==> src/rtl/timer_mmss_ctrl.sv <==
// BCD mm:ss countdown timer driven by an asynchronous 1 Hz square wave.
// The wave is synchronised and rise-detected on clk; the count moves once per rising edge while running.
module timer_mmss_ctrl #(
  parameter int MAX_MIN = 99
) (
  input  logic       clk,
  input  logic       clr,
  input  logic       tick_1hz,
  input  logic       load,
  input  logic [7:0] ld_min,
  input  logic [7:0] ld_sec,
  input  logic       start,
  input  logic       pause,
  output logic [7:0] min_bcd,
  output logic [7:0] sec_bcd,
  output logic       running,
  output logic       done,
  output logic       alarm,
  output logic [1:0] state_dbg
);

  // Handshake note: there is no valid/ready pair here; load/start/pause are
  // level controls sampled every clk, resolved as load > pause > start > tick.

  typedef enum logic [1:0] {
    ST_IDLE  = 2'd0,
    ST_RUN   = 2'd1,
    ST_PAUSE = 2'd2,
    ST_DONE  = 2'd3
  } state_t;

  localparam logic [3:0] MAX_TENS    = 4'(MAX_MIN / 10);
  localparam logic [3:0] MAX_ONES    = 4'(MAX_MIN % 10);
  localparam logic [7:0] MAX_MIN_BCD = {MAX_TENS, MAX_ONES};

  state_t     state;
  logic       s0, s1, s2;
  logic       tick_p;
  logic [7:0] ld_min_v;
  logic [7:0] ld_sec_v;
  logic [7:0] dec_min;
  logic [7:0] dec_sec;
  logic       dec_zero;
  logic       count_zero;

  assign tick_p     = s1 & ~s2;
  assign state_dbg  = state;
  assign count_zero = (min_bcd == 8'h00) && (sec_bcd == 8'h00);

  // Both operands are valid BCD when compared, so BCD ordering equals numeric ordering.
  always_comb begin
    ld_sec_v = ld_sec;
    if ((ld_sec[7:4] > 4'd9) || (ld_sec[3:0] > 4'd9) || (ld_sec > 8'h59))
      ld_sec_v = 8'h59;
    ld_min_v = ld_min;
    if ((ld_min[7:4] > 4'd9) || (ld_min[3:0] > 4'd9) || (ld_min > MAX_MIN_BCD))
      ld_min_v = MAX_MIN_BCD;
  end

  always_comb begin
    dec_sec = sec_bcd;
    dec_min = min_bcd;
    if (sec_bcd[3:0] != 4'd0) begin
      dec_sec[3:0] = sec_bcd[3:0] - 4'd1;
    end else if (sec_bcd[7:4] != 4'd0) begin
      dec_sec = {sec_bcd[7:4] - 4'd1, 4'd9};
    end else begin
      dec_sec = 8'h59;
      if (min_bcd[3:0] != 4'd0)
        dec_min[3:0] = min_bcd[3:0] - 4'd1;
      else if (min_bcd[7:4] != 4'd0)
        dec_min = {min_bcd[7:4] - 4'd1, 4'd9};
      else
        dec_min = 8'h00;
    end
    dec_zero = (dec_min == 8'h00) && (dec_sec == 8'h00);
  end

  always_ff @(posedge clk) begin
    if (!clr) begin
      state   <= ST_IDLE;
      min_bcd <= 8'h00;
      sec_bcd <= 8'h00;
      running <= 1'b0;
      done    <= 1'b0;
      alarm   <= 1'b0;
      s0      <= 1'b0;
      s1      <= 1'b0;
      s2      <= 1'b0;
    end else begin
      // Sync chain always runs so a resume never sees a stale edge.
      s0    <= tick_1hz;
      s1    <= s0;
      s2    <= s1;
      alarm <= 1'b0;
      if (load) begin
        state   <= ST_IDLE;
        min_bcd <= ld_min_v;
        sec_bcd <= ld_sec_v;
        running <= 1'b0;
        done    <= 1'b0;
      end else begin
        case (state)
          ST_IDLE: begin
            if (!pause && start && !count_zero) begin
              state   <= ST_RUN;
              running <= 1'b1;
            end
          end
          ST_RUN: begin
            if (pause) begin
              state   <= ST_PAUSE;
              running <= 1'b0;
            end else if (tick_p) begin
              min_bcd <= dec_min;
              sec_bcd <= dec_sec;
              if (dec_zero) begin
                state   <= ST_DONE;
                running <= 1'b0;
                done    <= 1'b1;
                alarm   <= 1'b1;
              end
            end
          end
          ST_PAUSE: begin
            if (!pause && start) begin
              state   <= ST_RUN;
              running <= 1'b1;
            end
          end
          ST_DONE: begin
            state <= ST_DONE;
          end
          default: begin
            state   <= ST_IDLE;
            running <= 1'b0;
            done    <= 1'b0;
          end
        endcase
      end
    end
  end

endmodule

==> config.mk <==
export PLATFORM = ihp-sg13g2
export DESIGN_NAME = timer_mmss_ctrl
export DESIGN_NICKNAME = d
export VERILOG_FILES = /design/src/rtl/timer_mmss_ctrl.sv
export SDC_FILE = /design/constraint.sdc
export NUM_CORES = 1
export LEC_CHECK = 0
export BUFFER_PORTS_ARGS = -buffer_cell sg13g2_buf_2
export CORE_MARGIN = 20
export CORE_UTILIZATION = 54
export CTS_CLUSTER_SIZE = 5
export DETAILED_ROUTE_END_ITERATION = 8
export PLACE_DENSITY = 0.81
export REMOVE_ABC_BUFFERS = 1
export SYNTH_ARGS = -nofsm -noshare
export SYNTH_HDL_FRONTEND = slang
export SYNTH_SLANG_ARGS = --single-unit
==> constraint.sdc <==
create_clock -name clk -period 1.6 [get_ports clk]
set_clock_uncertainty 0.1 [all_clocks]
set_input_delay 0.32 -clock clk [delete_from_list [all_inputs] [get_ports clk]]
set_output_delay 0.32 -clock clk [all_outputs]
set_load 0.1 [all_outputs]
==> metrics.md, run 1 <==
| Metric | Value |
|---|---|
| Outcome | `finished clean` |
| Fillers | `263` |
| Worst-Margin Slew | `0.261 ns` |
| Initial Utilization | `57.7%` |
| CP Capture Type | `register` |
| Combinational family with the most area after synthesis | `simple AND/OR/NAND/NOR gates` |
| Post-detail-place hpwl | `5030 µm` |
| Clk Latency, worst-skew pair | `0.19 ns` |
| Simple-Gate Fraction of Synth Area | `33.4%` |
| Internal power | `1050 µW` |
| Setup Viol. Count Final | `0` |
| Global-route wire length before repair | `9820 µm` |
| DR vias | `1649` |
| GR Overflow Total | `0` |
| Library cells used by synthesis | `28` |
| CTS Buffer Depth | `2` |
| Slew headroom | `89.6%` |
| Vias in the first global route | `1623` |
| Final count of pins violating max slew | `0` |
| Drt drc | `0` |
| Final-stage net count | `299` |
| Tap Count | `0` |
| VDD IR max | `4.20 mV` |
| CTS tree | `built` |
| Max-cap violations | `0` |
| Die area | `12600 µm²` |
| Die Width | `112 µm` |
| Reg-to-reg endpoint | `sec_bcd[6]$_SDFFE_PN0P_` |
| Critical path class | `reg2reg` |
| Mapped Cells | `195` |
| CTS H-tree lvls | `2` |
| Main synth FF type | `dfrbpq_1` |
| Post-synthesis compound-gate area fraction | `18.3%` |
| Total Power | `1390 µW` |
| GRT Total Usage | `7.03%` |
| CP Capture Point | `sec_bcd[6]$_SDFFE_PN0P_` |
| HP Class | `reg2reg` |
| Fmax | `744 MHz` |
| Initial antenna violation count | `0` |
| Clock transition at path regs | `0.05 ns` |
| Reg2Reg Depth | `6` |
| Top-area cell type share of the netlist area | `41.6%` |
| Mean Syn Cell Area | `14.5 µm²` |
| Startpoint Class | `register` |
| Clock Tree Root | `buf_4` |
| Most common cell after layout, fill and taps aside | `buf_2` |
| Drt initial violations | `111` |
| Post-Layout Inst Area | `3510 µm²` |
| Hold-fix buffers at CTS | `0` |
| Die Height | `112 µm` |
| Max-fanout violation count | `0` |
| Fraction of layout cells with a size suffix above 1 | `19.3%` |
| Clk pwr share | `17.2%` |
| CTS Buf Count | `5` |
| Post-route ant nets | `0` |
| Worst-path fanout max | `6` |
| Hold path depth | `1` |
| Setup bufs post-CTS | `0` |
| Pwr/cell area | `397 nW/µm²` |
| Reg2reg setup slack | `0.26 ns` |
| Sequential power share | `62.4%` |
| Leak Pwr | `0.100 µW` |
| Post-Syn Area | `2830 µm²` |
| Worst Path Required | `1.57 ns` |
| Switching Share | `24.9%` |
| Core box area | `4900 µm²` |
| Most frequent cells in the layout | `42 x buf_2, 26 x o21ai_1, 24 x dfrbpq_1, 24 x tiehi, 17 x nor2_1` |
| Largest net degree at the start of global routing | `9` |
| Clock sinks | `24` |
| Switch Pwr | `346 µW` |
| Area leader, netlist | `dfrbpq_1` |
| RSZ-0062 raised after global routing | `no` |
| Diode count | `0` |
| Final hold violations | `0` |
| Final wirelength | `6130 µm` |
| Post-CTS sizing | `0` |
| Gpl congestion | `0.516` |
| Seq/Total Area, Yosys | `41.6%` |
| Critical Path AT | `1.32 ns` |
| Tmin final | `1.34 ns` |
| Row count | `18` |
| Post-synthesis xor/xnor area fraction | `0%` |
| Input/output buffers | `42` |
| DP Area | `3430 µm²` |
| Top cells by area, synth | `dfrbpq_1 42%, o21ai_1 8.3%, nor2_1 4.4%` |
| CP Launch Point | `sec_bcd[1]$_SDFFE_PN0P_` |
| Ys Warns | `1` |
| TritonRoute pass-1 iters | `4` |
| Synthesis-to-finish area growth | `24.0%` |
| RR Startpoint | `sec_bcd[1]$_SDFFE_PN0P_` |
| Register bit total from synthesis | `24` |
| Mux cell area share after synthesis | `1.92%` |
| # IOs | `43` |
| Via density | `6.00` |
| Tcrit/Tclk final | `84.1%` |
| Comb power frac | `20.5%` |
| Wire per inst | `22.3 µm` |
logic make-up (layout without fill, tap and decap cells):
kind of cell / Yosys count / in the layout
simple gates: 97 / 97
compound gates: 52 / 52
flops: 24 / 24
buf+inv: 18 / 75
mux: 3 / 3
other cells: 1 / 24
flip-flops by register name, summed over array words and instances, names as in the netlist:
name	flops
done	1
running	1
min_bcd	8
sec_bcd	8
s2	1
s1	1
state_dbg	2
s0	1
alarm	1
power groups by stage:
stage	Clock (µW)	Combinational [µW]	Sequential (µW)
after floorplan	0	108	967
after global placement	0	280	877
after detailed placement	0	282	877
after CTS	248	283	867
after global routing	266	307	870
final	239	285	868
worst min path at each step:
| stage | slack, ns | from | endpoint |
|---|---|---|---|
| 2_1_floorplan | 0.15 | s0$_SDFF_PN0_ | s1$_SDFF_PN0_ |
| 3_3_place_gp | 0.15 | s0$_SDFF_PN0_ | s1$_SDFF_PN0_ |
| 3_5_place_dp | 0.16 | s0$_SDFF_PN0_ | s1$_SDFF_PN0_ |
| 4_1_cts | 0.17 | s0$_SDFF_PN0_ | s1$_SDFF_PN0_ |
| 5_1_grt | 0.17 | tick_1hz | s0$_SDFF_PN0_ |
| 6_report | 0.17 | s0$_SDFF_PN0_ | s1$_SDFF_PN0_ |
Yosys cell counts, types with 2 or more instances:
library cell   n
nand3_1        9
a21oi_1       13
nor4_2         4
inv_1         12
mux2_1         3
or2_1          5
o21ai_1       26
a21o_1         4
nand2_1       12
buf_2          3
nand3b_1       3
a221oi_1       4
nor4_1         4
a22oi_1        5
dfrbpq_1      24
nor2_1        17
and4_1         2
nor3_1         9
buf_1          2
nor2b_1        8
nand2b_1       6
and3_1         4
and2_1         7
nand4_1        5
critical path, stage by stage (launching register included):
cell,delay (ns)
dfrbpq_1,0.22
buf_1,0.13
or4_2,0.31
or2_1,0.14
nor4_1,0.17
nor2_1,0.07
o21ai_1,0.08
metrics by stage:
step           TNS, ns  worst slack [ns]  instances  hold slack (ns)  utilization [%]
5_1_grt              0             0.135        275            0.171             71.6
4_1_cts              0             0.264        275            0.171             71.6
3_3_place_gp         0             0.287        270            0.152             70.1
2_1_floorplan   -0.279           -0.0619        212            0.149                -
3_5_place_dp         0             0.283        270            0.157             70.1
6_report             0             0.255        275            0.168             71.6
final cells by class:
cell class                 instances  area, µm²  area share, %
multi-input combinational        152       1520           43.2
sequential                        24       1180           33.5
timing repair buffer              58        504           14.4
tie                               24        174           4.97
clock buffer                       5       72.6           2.07
inverter                          12       65.3           1.86
layer usage:
| layer | vias to the layer above | global-route usage, % | wire, µm |
|---|---|---|---|
| Metal3 | 62 | 10.9 | 2770 |
| Metal4 | 0 | 0 | 306 |
| Metal5 | - | 0 | 0 |
| Metal1 | 863 | - | - |
| Metal2 | 724 | 18.2 | 3050 |
No activity file was read; power rests on OpenSTA's default activity.
==> run 2, diff against run 1 <==
Settings changed: CORE_UTILIZATION 54 to 49, PLACE_DENSITY 0.81 to 0.77.
Clock period 1.6 ns to 1.1 ns, I/O delays scaled along.
==> run 2 against run 1 <==
Against the previous run: the run now ends with negative setup slack unresolved; clock power increased by 46%; sequential share of layout area shrank 5.7 points; critical endpoint is now state_dbg[1]$_SDFFE_PP0P_; routed wire length increased by 17%; die area increased by 6.5%; combinational power is 100% higher; largest cell class unchanged; worst setup slack got worse by 0.39 ns; total power is 56% higher.
==> metrics.md, run 2 (synthesized netlist as in run 1, its figures left out) <==
| Metric | Value |
|---|---|
| Largest net degree at the start of global routing | `9 (unchanged)` |
| Pwr/cell area | `510 nW/µm² (+28%)` |
| Worst-path fanout max | `4 (-2)` |
| Post-route ant nets | `0 (unchanged)` |
| Via density | `5.64 (-5.9%)` |
| CTS H-tree lvls | `2 (unchanged)` |
| Vias in the first global route | `1820 (+12%)` |
| Row count | `19 (+1)` |
| Final count of pins violating max slew | `0 (unchanged)` |
| Hold-fix buffers at CTS | `0 (unchanged)` |
| Diode count | `0 (unchanged)` |
| Most frequent cells in the layout | `59 x buf_1, 33 x buf_2, 26 x o21ai_1` |
| # IOs | `43 (unchanged)` |
| RR Startpoint | `sec_bcd[2]$_SDFFE_PN0P_` |
| Worst Path Required | `1.06 ns (-0.51 ns)` |
| Fillers | `246 (-6.5%)` |
| Final wirelength | `7190 µm (+17%)` |
| Critical Path AT | `1.20 ns (-0.12 ns)` |
| Post-detail-place hpwl | `5590 µm (+11%)` |
| Initial antenna violation count | `0 (unchanged)` |
| Tcrit/Tclk final | `113% (+29 points)` |
| Non-Filler Instances | `331 (+20%)` |
| Most common cell after layout, fill and taps aside | `buf_1` |
| Startpoint Class | `register` |
| Slew headroom | `91.1% (+1.5 points)` |
| CTS Buf Count | `5 (unchanged)` |
| Input/output buffers | `42 (unchanged)` |
| Fmax | `807 MHz (+8.5%)` |
| Final hold violations | `0 (unchanged)` |
| Worst-Margin Slew | `0.222 ns (-0.0387 ns)` |
| Die area | `13500 µm² (+6.5%)` |
| Tap Count | `0 (unchanged)` |
| Placed cell count | `322 (+19%)` |
| Initial Utilization | `52.3% (-5.5 points)` |
| Max-cap violations | `0 (unchanged)` |
| Worst hold start | `tick_1hz` |
| Tmin final | `1.24 ns (-0.106 ns)` |
| Setup Viol. Count Final | `18 (+18)` |
| GR Overflow Total | `0 (unchanged)` |
| Gpl congestion | `0.526 (+1.9%)` |
| VDD IR max | `3.24 mV (-23%)` |
| Clk Latency, worst-skew pair | `0.20 ns (about the same)` |
| Setup Total Neg Slack | `-1.25 ns (-1.25 ns)` |
| Fraction of layout cells with a size suffix above 1 | `25.4% (+6.1 points)` |
| Max-fanout violation count | `0 (unchanged)` |
| Leak Pwr | `0.101 µW (+1.4%)` |
| TritonRoute pass-1 iters | `4 (unchanged)` |
| Post-Layout Inst Area | `4260 µm² (+21%)` |
| Violated checks | `negative setup slack` |
| Outcome | `complete, but fails checks` |
| GRT Total Usage | `7.45% (+0.43 points)` |
| Final hold slack | `0.0779 ns (-0.0898 ns)` |
| Placement Setup Slack | `-0.125 ns (-0.408 ns)` |
| CP Capture Type | `register` |
| Critical path class | `reg2reg` |
| Drt initial violations | `147 (+32%)` |
| Synthesis-to-finish area growth | `50.6%` |
| CP Launch Point | `sec_bcd[2]$_SDFFE_PN0P_` |
| Final-stage net count | `355 (+19%)` |
| RSZ-0062 raised after global routing | `yes` |
| Clock Tree Root | `buf_4` |
| DR vias | `1868 (+13%)` |
| Wire per inst | `21.7 µm (-2.5%)` |
| Clock sinks | `24 (unchanged)` |
| DP Area | `3850 µm² (+12%)` |
| CTS tree | `built` |
| CTS Buffer Depth | `2 (unchanged)` |
| Core box area | `5410 µm² (+10%)` |
| Final Worst Setup Slack | `-0.139 ns (-0.394 ns)` |
| Die Width | `116 µm (+3.2%)` |
| Clock transition at path regs | `0.04 ns (about the same)` |
| Drt drc | `0 (unchanged)` |
| Die Height | `116 µm (+3.2%)` |
| Global-route wire length before repair | `11300 µm (+15%)` |
| HP Class | `in2reg` |
## run 2: cell type report
type / instances / area, µm² / share of cell area, %
tie cells: 24 / 174 / 4.09
clock buffers: 5 / 72.6 / 1.70
repair buffers: 114 / 1160 / 27.3
flip-flops and latches: 24 / 1180 / 27.8
inverters: 12 / 65.3 / 1.53
multi-input cells: 152 / 1600 / 37.5
## run 2: worst paths after layout
| path | end | slack (ns) | cells past startpoint |
|---|---|---|---|
| hold / removal | s0$_SDFF_PN0_ | 0.08 | 2 |
| setup reg to reg | state_dbg[1]$_SDFFE_PP0P_ | -0.14 | 6 |
| hold reg to reg | s2$_SDFF_PN0_ | 0.18 | 1 |
| setup / recovery | state_dbg[1]$_SDFFE_PP0P_ | -0.14 | 6 |
## run 2: metrics by stage
step,util (%),total power [µW]
floorplan,-,1560
global placement,71.1,1740
detailed placement,71.1,1740
CTS,76.4,2140
global route,78.7,2250
finish,78.7,2170
## run 2: repair_timing
item	4_1_cts	5_1_grt
endpoints found under the hold margin	0	0
cloned	0	0
pin swaps	28	13
gates resized for setup	29	22
setup endpoints to repair	29	37
setup buffers	5	1
## run 2: worst max-delay path: stages, from the launching register on
cell      delay (ns)
dfrbpq_2        0.20
nor4_2          0.18
buf_2           0.14
a21o_1          0.11
a21o_1          0.14
nand3_1         0.13
o21ai_1         0.11
## run 2: where the power goes
part           internal (µW)  switching [µW]  total [µW]
combinational            228             344         572
sequential              1230            21.1        1250
clock                    168             181         349
## run 2: routing by layer
| layer | share of wire [%] | track usage, % | wire, µm | vias up |
|---|---|---|---|---|
| Metal1 | - | - | - | 982 |
| Metal3 | 42 | 10.9 | 2990 | 60 |
| Metal2 | 54 | 20.0 | 3910 | 826 |
| Metal4 | 4.1 | 0.140 | 293 | 0 |
| Metal5 | 0 | 0 | 0 | - |
==> run 3, diff against run 2 <==
Settings changed: CORE_UTILIZATION 49 to 54, PLACE_DENSITY 0.77 to 0.81, RECOVER_POWER set to 50.
Clock period 1.1 ns to 1.29 ns, I/O delays scaled along.
==> run 3 against run 2 <==
Against the previous run: sequential cell count stayed put; the run still ends with negative setup slack unresolved; clock power is 14% lower; largest cell class unchanged; sequential share of layout area increased by 3.6 points; final cell count down 7.9%.
==> metrics.md, run 3 (synthesized netlist as in run 1, its figures left out) <==
| Metric | Value |
|---|---|
| Family with the most delay on the worst path | `buffers and inverters` |
| Initial antenna violation count | `0 (unchanged)` |
| Tmin final | `1.30 ns (+0.0628 ns)` |
| Largest net degree at the start of global routing | `9 (unchanged)` |
| Setup Total Neg Slack | `-0.0119 ns (+1.24 ns)` |
| CTS Buffer Depth | `2 (unchanged)` |
| Placement Setup Slack | `0.0372 ns (+0.162 ns)` |
| Final count of pins violating max slew | `0 (unchanged)` |
| Fmax | `768 MHz (-4.8%)` |
| TritonRoute pass-1 iters | `4 (unchanged)` |
| Drt initial violations | `117 (-20%)` |
| Post-route ant nets | `0 (unchanged)` |
| Max stage delay on crit path | `0.20 ns (about the same)` |
| Critical path class | `reg2reg` |
| Final Worst Setup Slack | `-0.0119 ns (+0.127 ns)` |
| Pwr/cell area | `470 nW/µm² (-7.7%)` |
| Slew headroom | `83.3% (-7.9 points)` |
| Clock Tree Root | `buf_4` |
| Post-detail-place hpwl | `5180 µm (-7.4%)` |
| Fraction of layout cells with a size suffix above 1 | `19.7% (-5.7 points)` |
| Core box area | `4900 µm² (-9.5%)` |
| Hold-fix buffers at CTS | `0 (unchanged)` |
| Final hold violations | `0 (unchanged)` |
| Worst Path Required | `1.26 ns (+0.20 ns)` |
| Placed cell count | `291 (-9.6%)` |
| Wl on Metal2 | `3260 µm (-16%)` |
| CP bufs+invs | `4 (+3)` |
| Critical Path AT | `1.27 ns (+0.07 ns)` |
| Initial Utilization | `57.7% (+5.5 points)` |
| Die Width | `112 µm (-3.1%)` |
| Synthesis-to-finish area growth | `32.8%` |
| Wire per inst | `21.7 µm (-0.15%)` |
| Slowest stage cell, crit path | `dfrbpq_1` |
| Gpl congestion | `0.520 (-1.1%)` |
| Most frequent CP cell | `buf_1` |
| DR vias | `1757 (-5.9%)` |
| Startpoint Class | `register` |
| Global-route wire length before repair | `10500 µm (-7.4%)` |
| Most common cell after layout, fill and taps aside | `buf_1` |
| CTS Buf Count | `5 (unchanged)` |
| Worst-path fanout max | `4 (unchanged)` |
| Violated checks | `negative setup slack` |
| Vias in the first global route | `1693 (-7.0%)` |
| Via density | `5.76 (+2.1%)` |
| Metal4 WL | `388 µm (+32%)` |
| Clk Latency, worst-skew pair | `0.19 ns (about the same)` |
| CTS H-tree lvls | `2 (unchanged)` |
| Tcrit/Tclk final | `101% (-12 points)` |
| Leak Pwr | `0.0886 µW (-13%)` |
| Non-Filler Instances | `305 (-7.9%)` |
| WL Metal3 | `2910 µm (-2.8%)` |
| Finished Core Util | `76.7% (-2.0 points)` |
| Clock sinks | `24 (unchanged)` |
| Critical-path cell list | `nor4_2, buf_1, nand4_1, buf_2, buf_1, buf_1, o21ai_1, a221oi_1` |
| Outcome | `complete, but fails checks` |
| VDD IR max | `4.48 mV (+38%)` |
| Max-fanout violation count | `0 (unchanged)` |
| Final-stage net count | `329 (-7.3%)` |
| Die area | `12600 µm² (-6.1%)` |
| Final wirelength | `6620 µm (-8.0%)` |
| GR Overflow Total | `0 (unchanged)` |
| Clock transition at path regs | `0.05 ns (about the same)` |
| Tap Count | `0 (unchanged)` |
| Diode count | `0 (unchanged)` |
| Die Height | `112 µm (-3.1%)` |
| Setup Viol. Count Final | `1 (-17)` |
| Drt drc | `0 (unchanged)` |
| GRT Total Usage | `7.44% (-0.018 points)` |
| Max-cap violations | `0 (unchanged)` |
| HP Class | `in2reg` |
| CTS tree | `built` |
| Most frequent cells in the layout | `46 x buf_1, 42 x buf_2, 26 x o21ai_1` |
| Worst-Margin Slew | `0.419 ns (+0.197 ns)` |
| # IOs | `43 (unchanged)` |
| Input/output buffers | `42 (unchanged)` |
| Row count | `18 (-1)` |
| CP Capture Type | `register` |
## run 3: cell count changes in the layout (fill, tap and decap cells not counted), moves of 3 or more
cell	delta
dfrbpq_2	-3
buf_1	-13
dfrbpq_1	+3
buf_2	+9
buf_8	-13
buf_4	-9
## run 3: cell type report
class / count / area (µm²)
clock buffer: 5 / 72.6
fill: 241 / 1140
inverter: 12 / 65.3
multi-input combinational: 152 / 1550
sequential: 24 / 1180
tie: 24 / 174
timing repair buffer: 88 / 715
## run 3: path summary, 6_finish.rpt
kind / start / to / slack [ns] / depth (start not counted)
setup reg to reg: sec_bcd[4]$_SDFFE_PN0P_ / min_bcd[6]$_SDFFE_PN0P_ / -0.01 / 8
setup / recovery: sec_bcd[4]$_SDFFE_PN0P_ / min_bcd[6]$_SDFFE_PN0P_ / -0.01 / 8
hold / removal: tick_1hz / s0$_SDFF_PN0_ / 0.12 / 2
hold reg to reg: s0$_SDFF_PN0_ / s1$_SDFF_PN0_ / 0.17 / 1
## run 3: timing repair
action / in CTS / in global routing
endpoints found under the setup margin: 0 / 14
resized for setup: 0 / 10
setup buffers: 0 / 9
## run 3: routing by layer
metal   vias to the layer above  GRT usage [%]  share of wire [%]
Metal1                      922              -                  -
Metal2                      754           19.1                 49
Metal4                        4          0.311                5.9
Metal5                        -              0               0.83
Metal3                       77           11.4                 44
## run 3: power breakdown
| group | internal, µW | switching, µW |
|---|---|---|
| logic | 131 | 268 |
| registers | 1050 | 22.2 |
| clock network | 143 | 156 |
## run 3: through the flow
stage | total power (µW) | instance area, µm² | hold WS, ns
finish | 1770 | 3760 | 0.118
global route | 1840 | 3760 | 0.103
CTS | 1750 | 3660 | 0.112
detailed placement | 1450 | 3580 | 0.157
global placement | 1450 | 3580 | 0.156
floorplan | 1330 | 2930 | 0.149
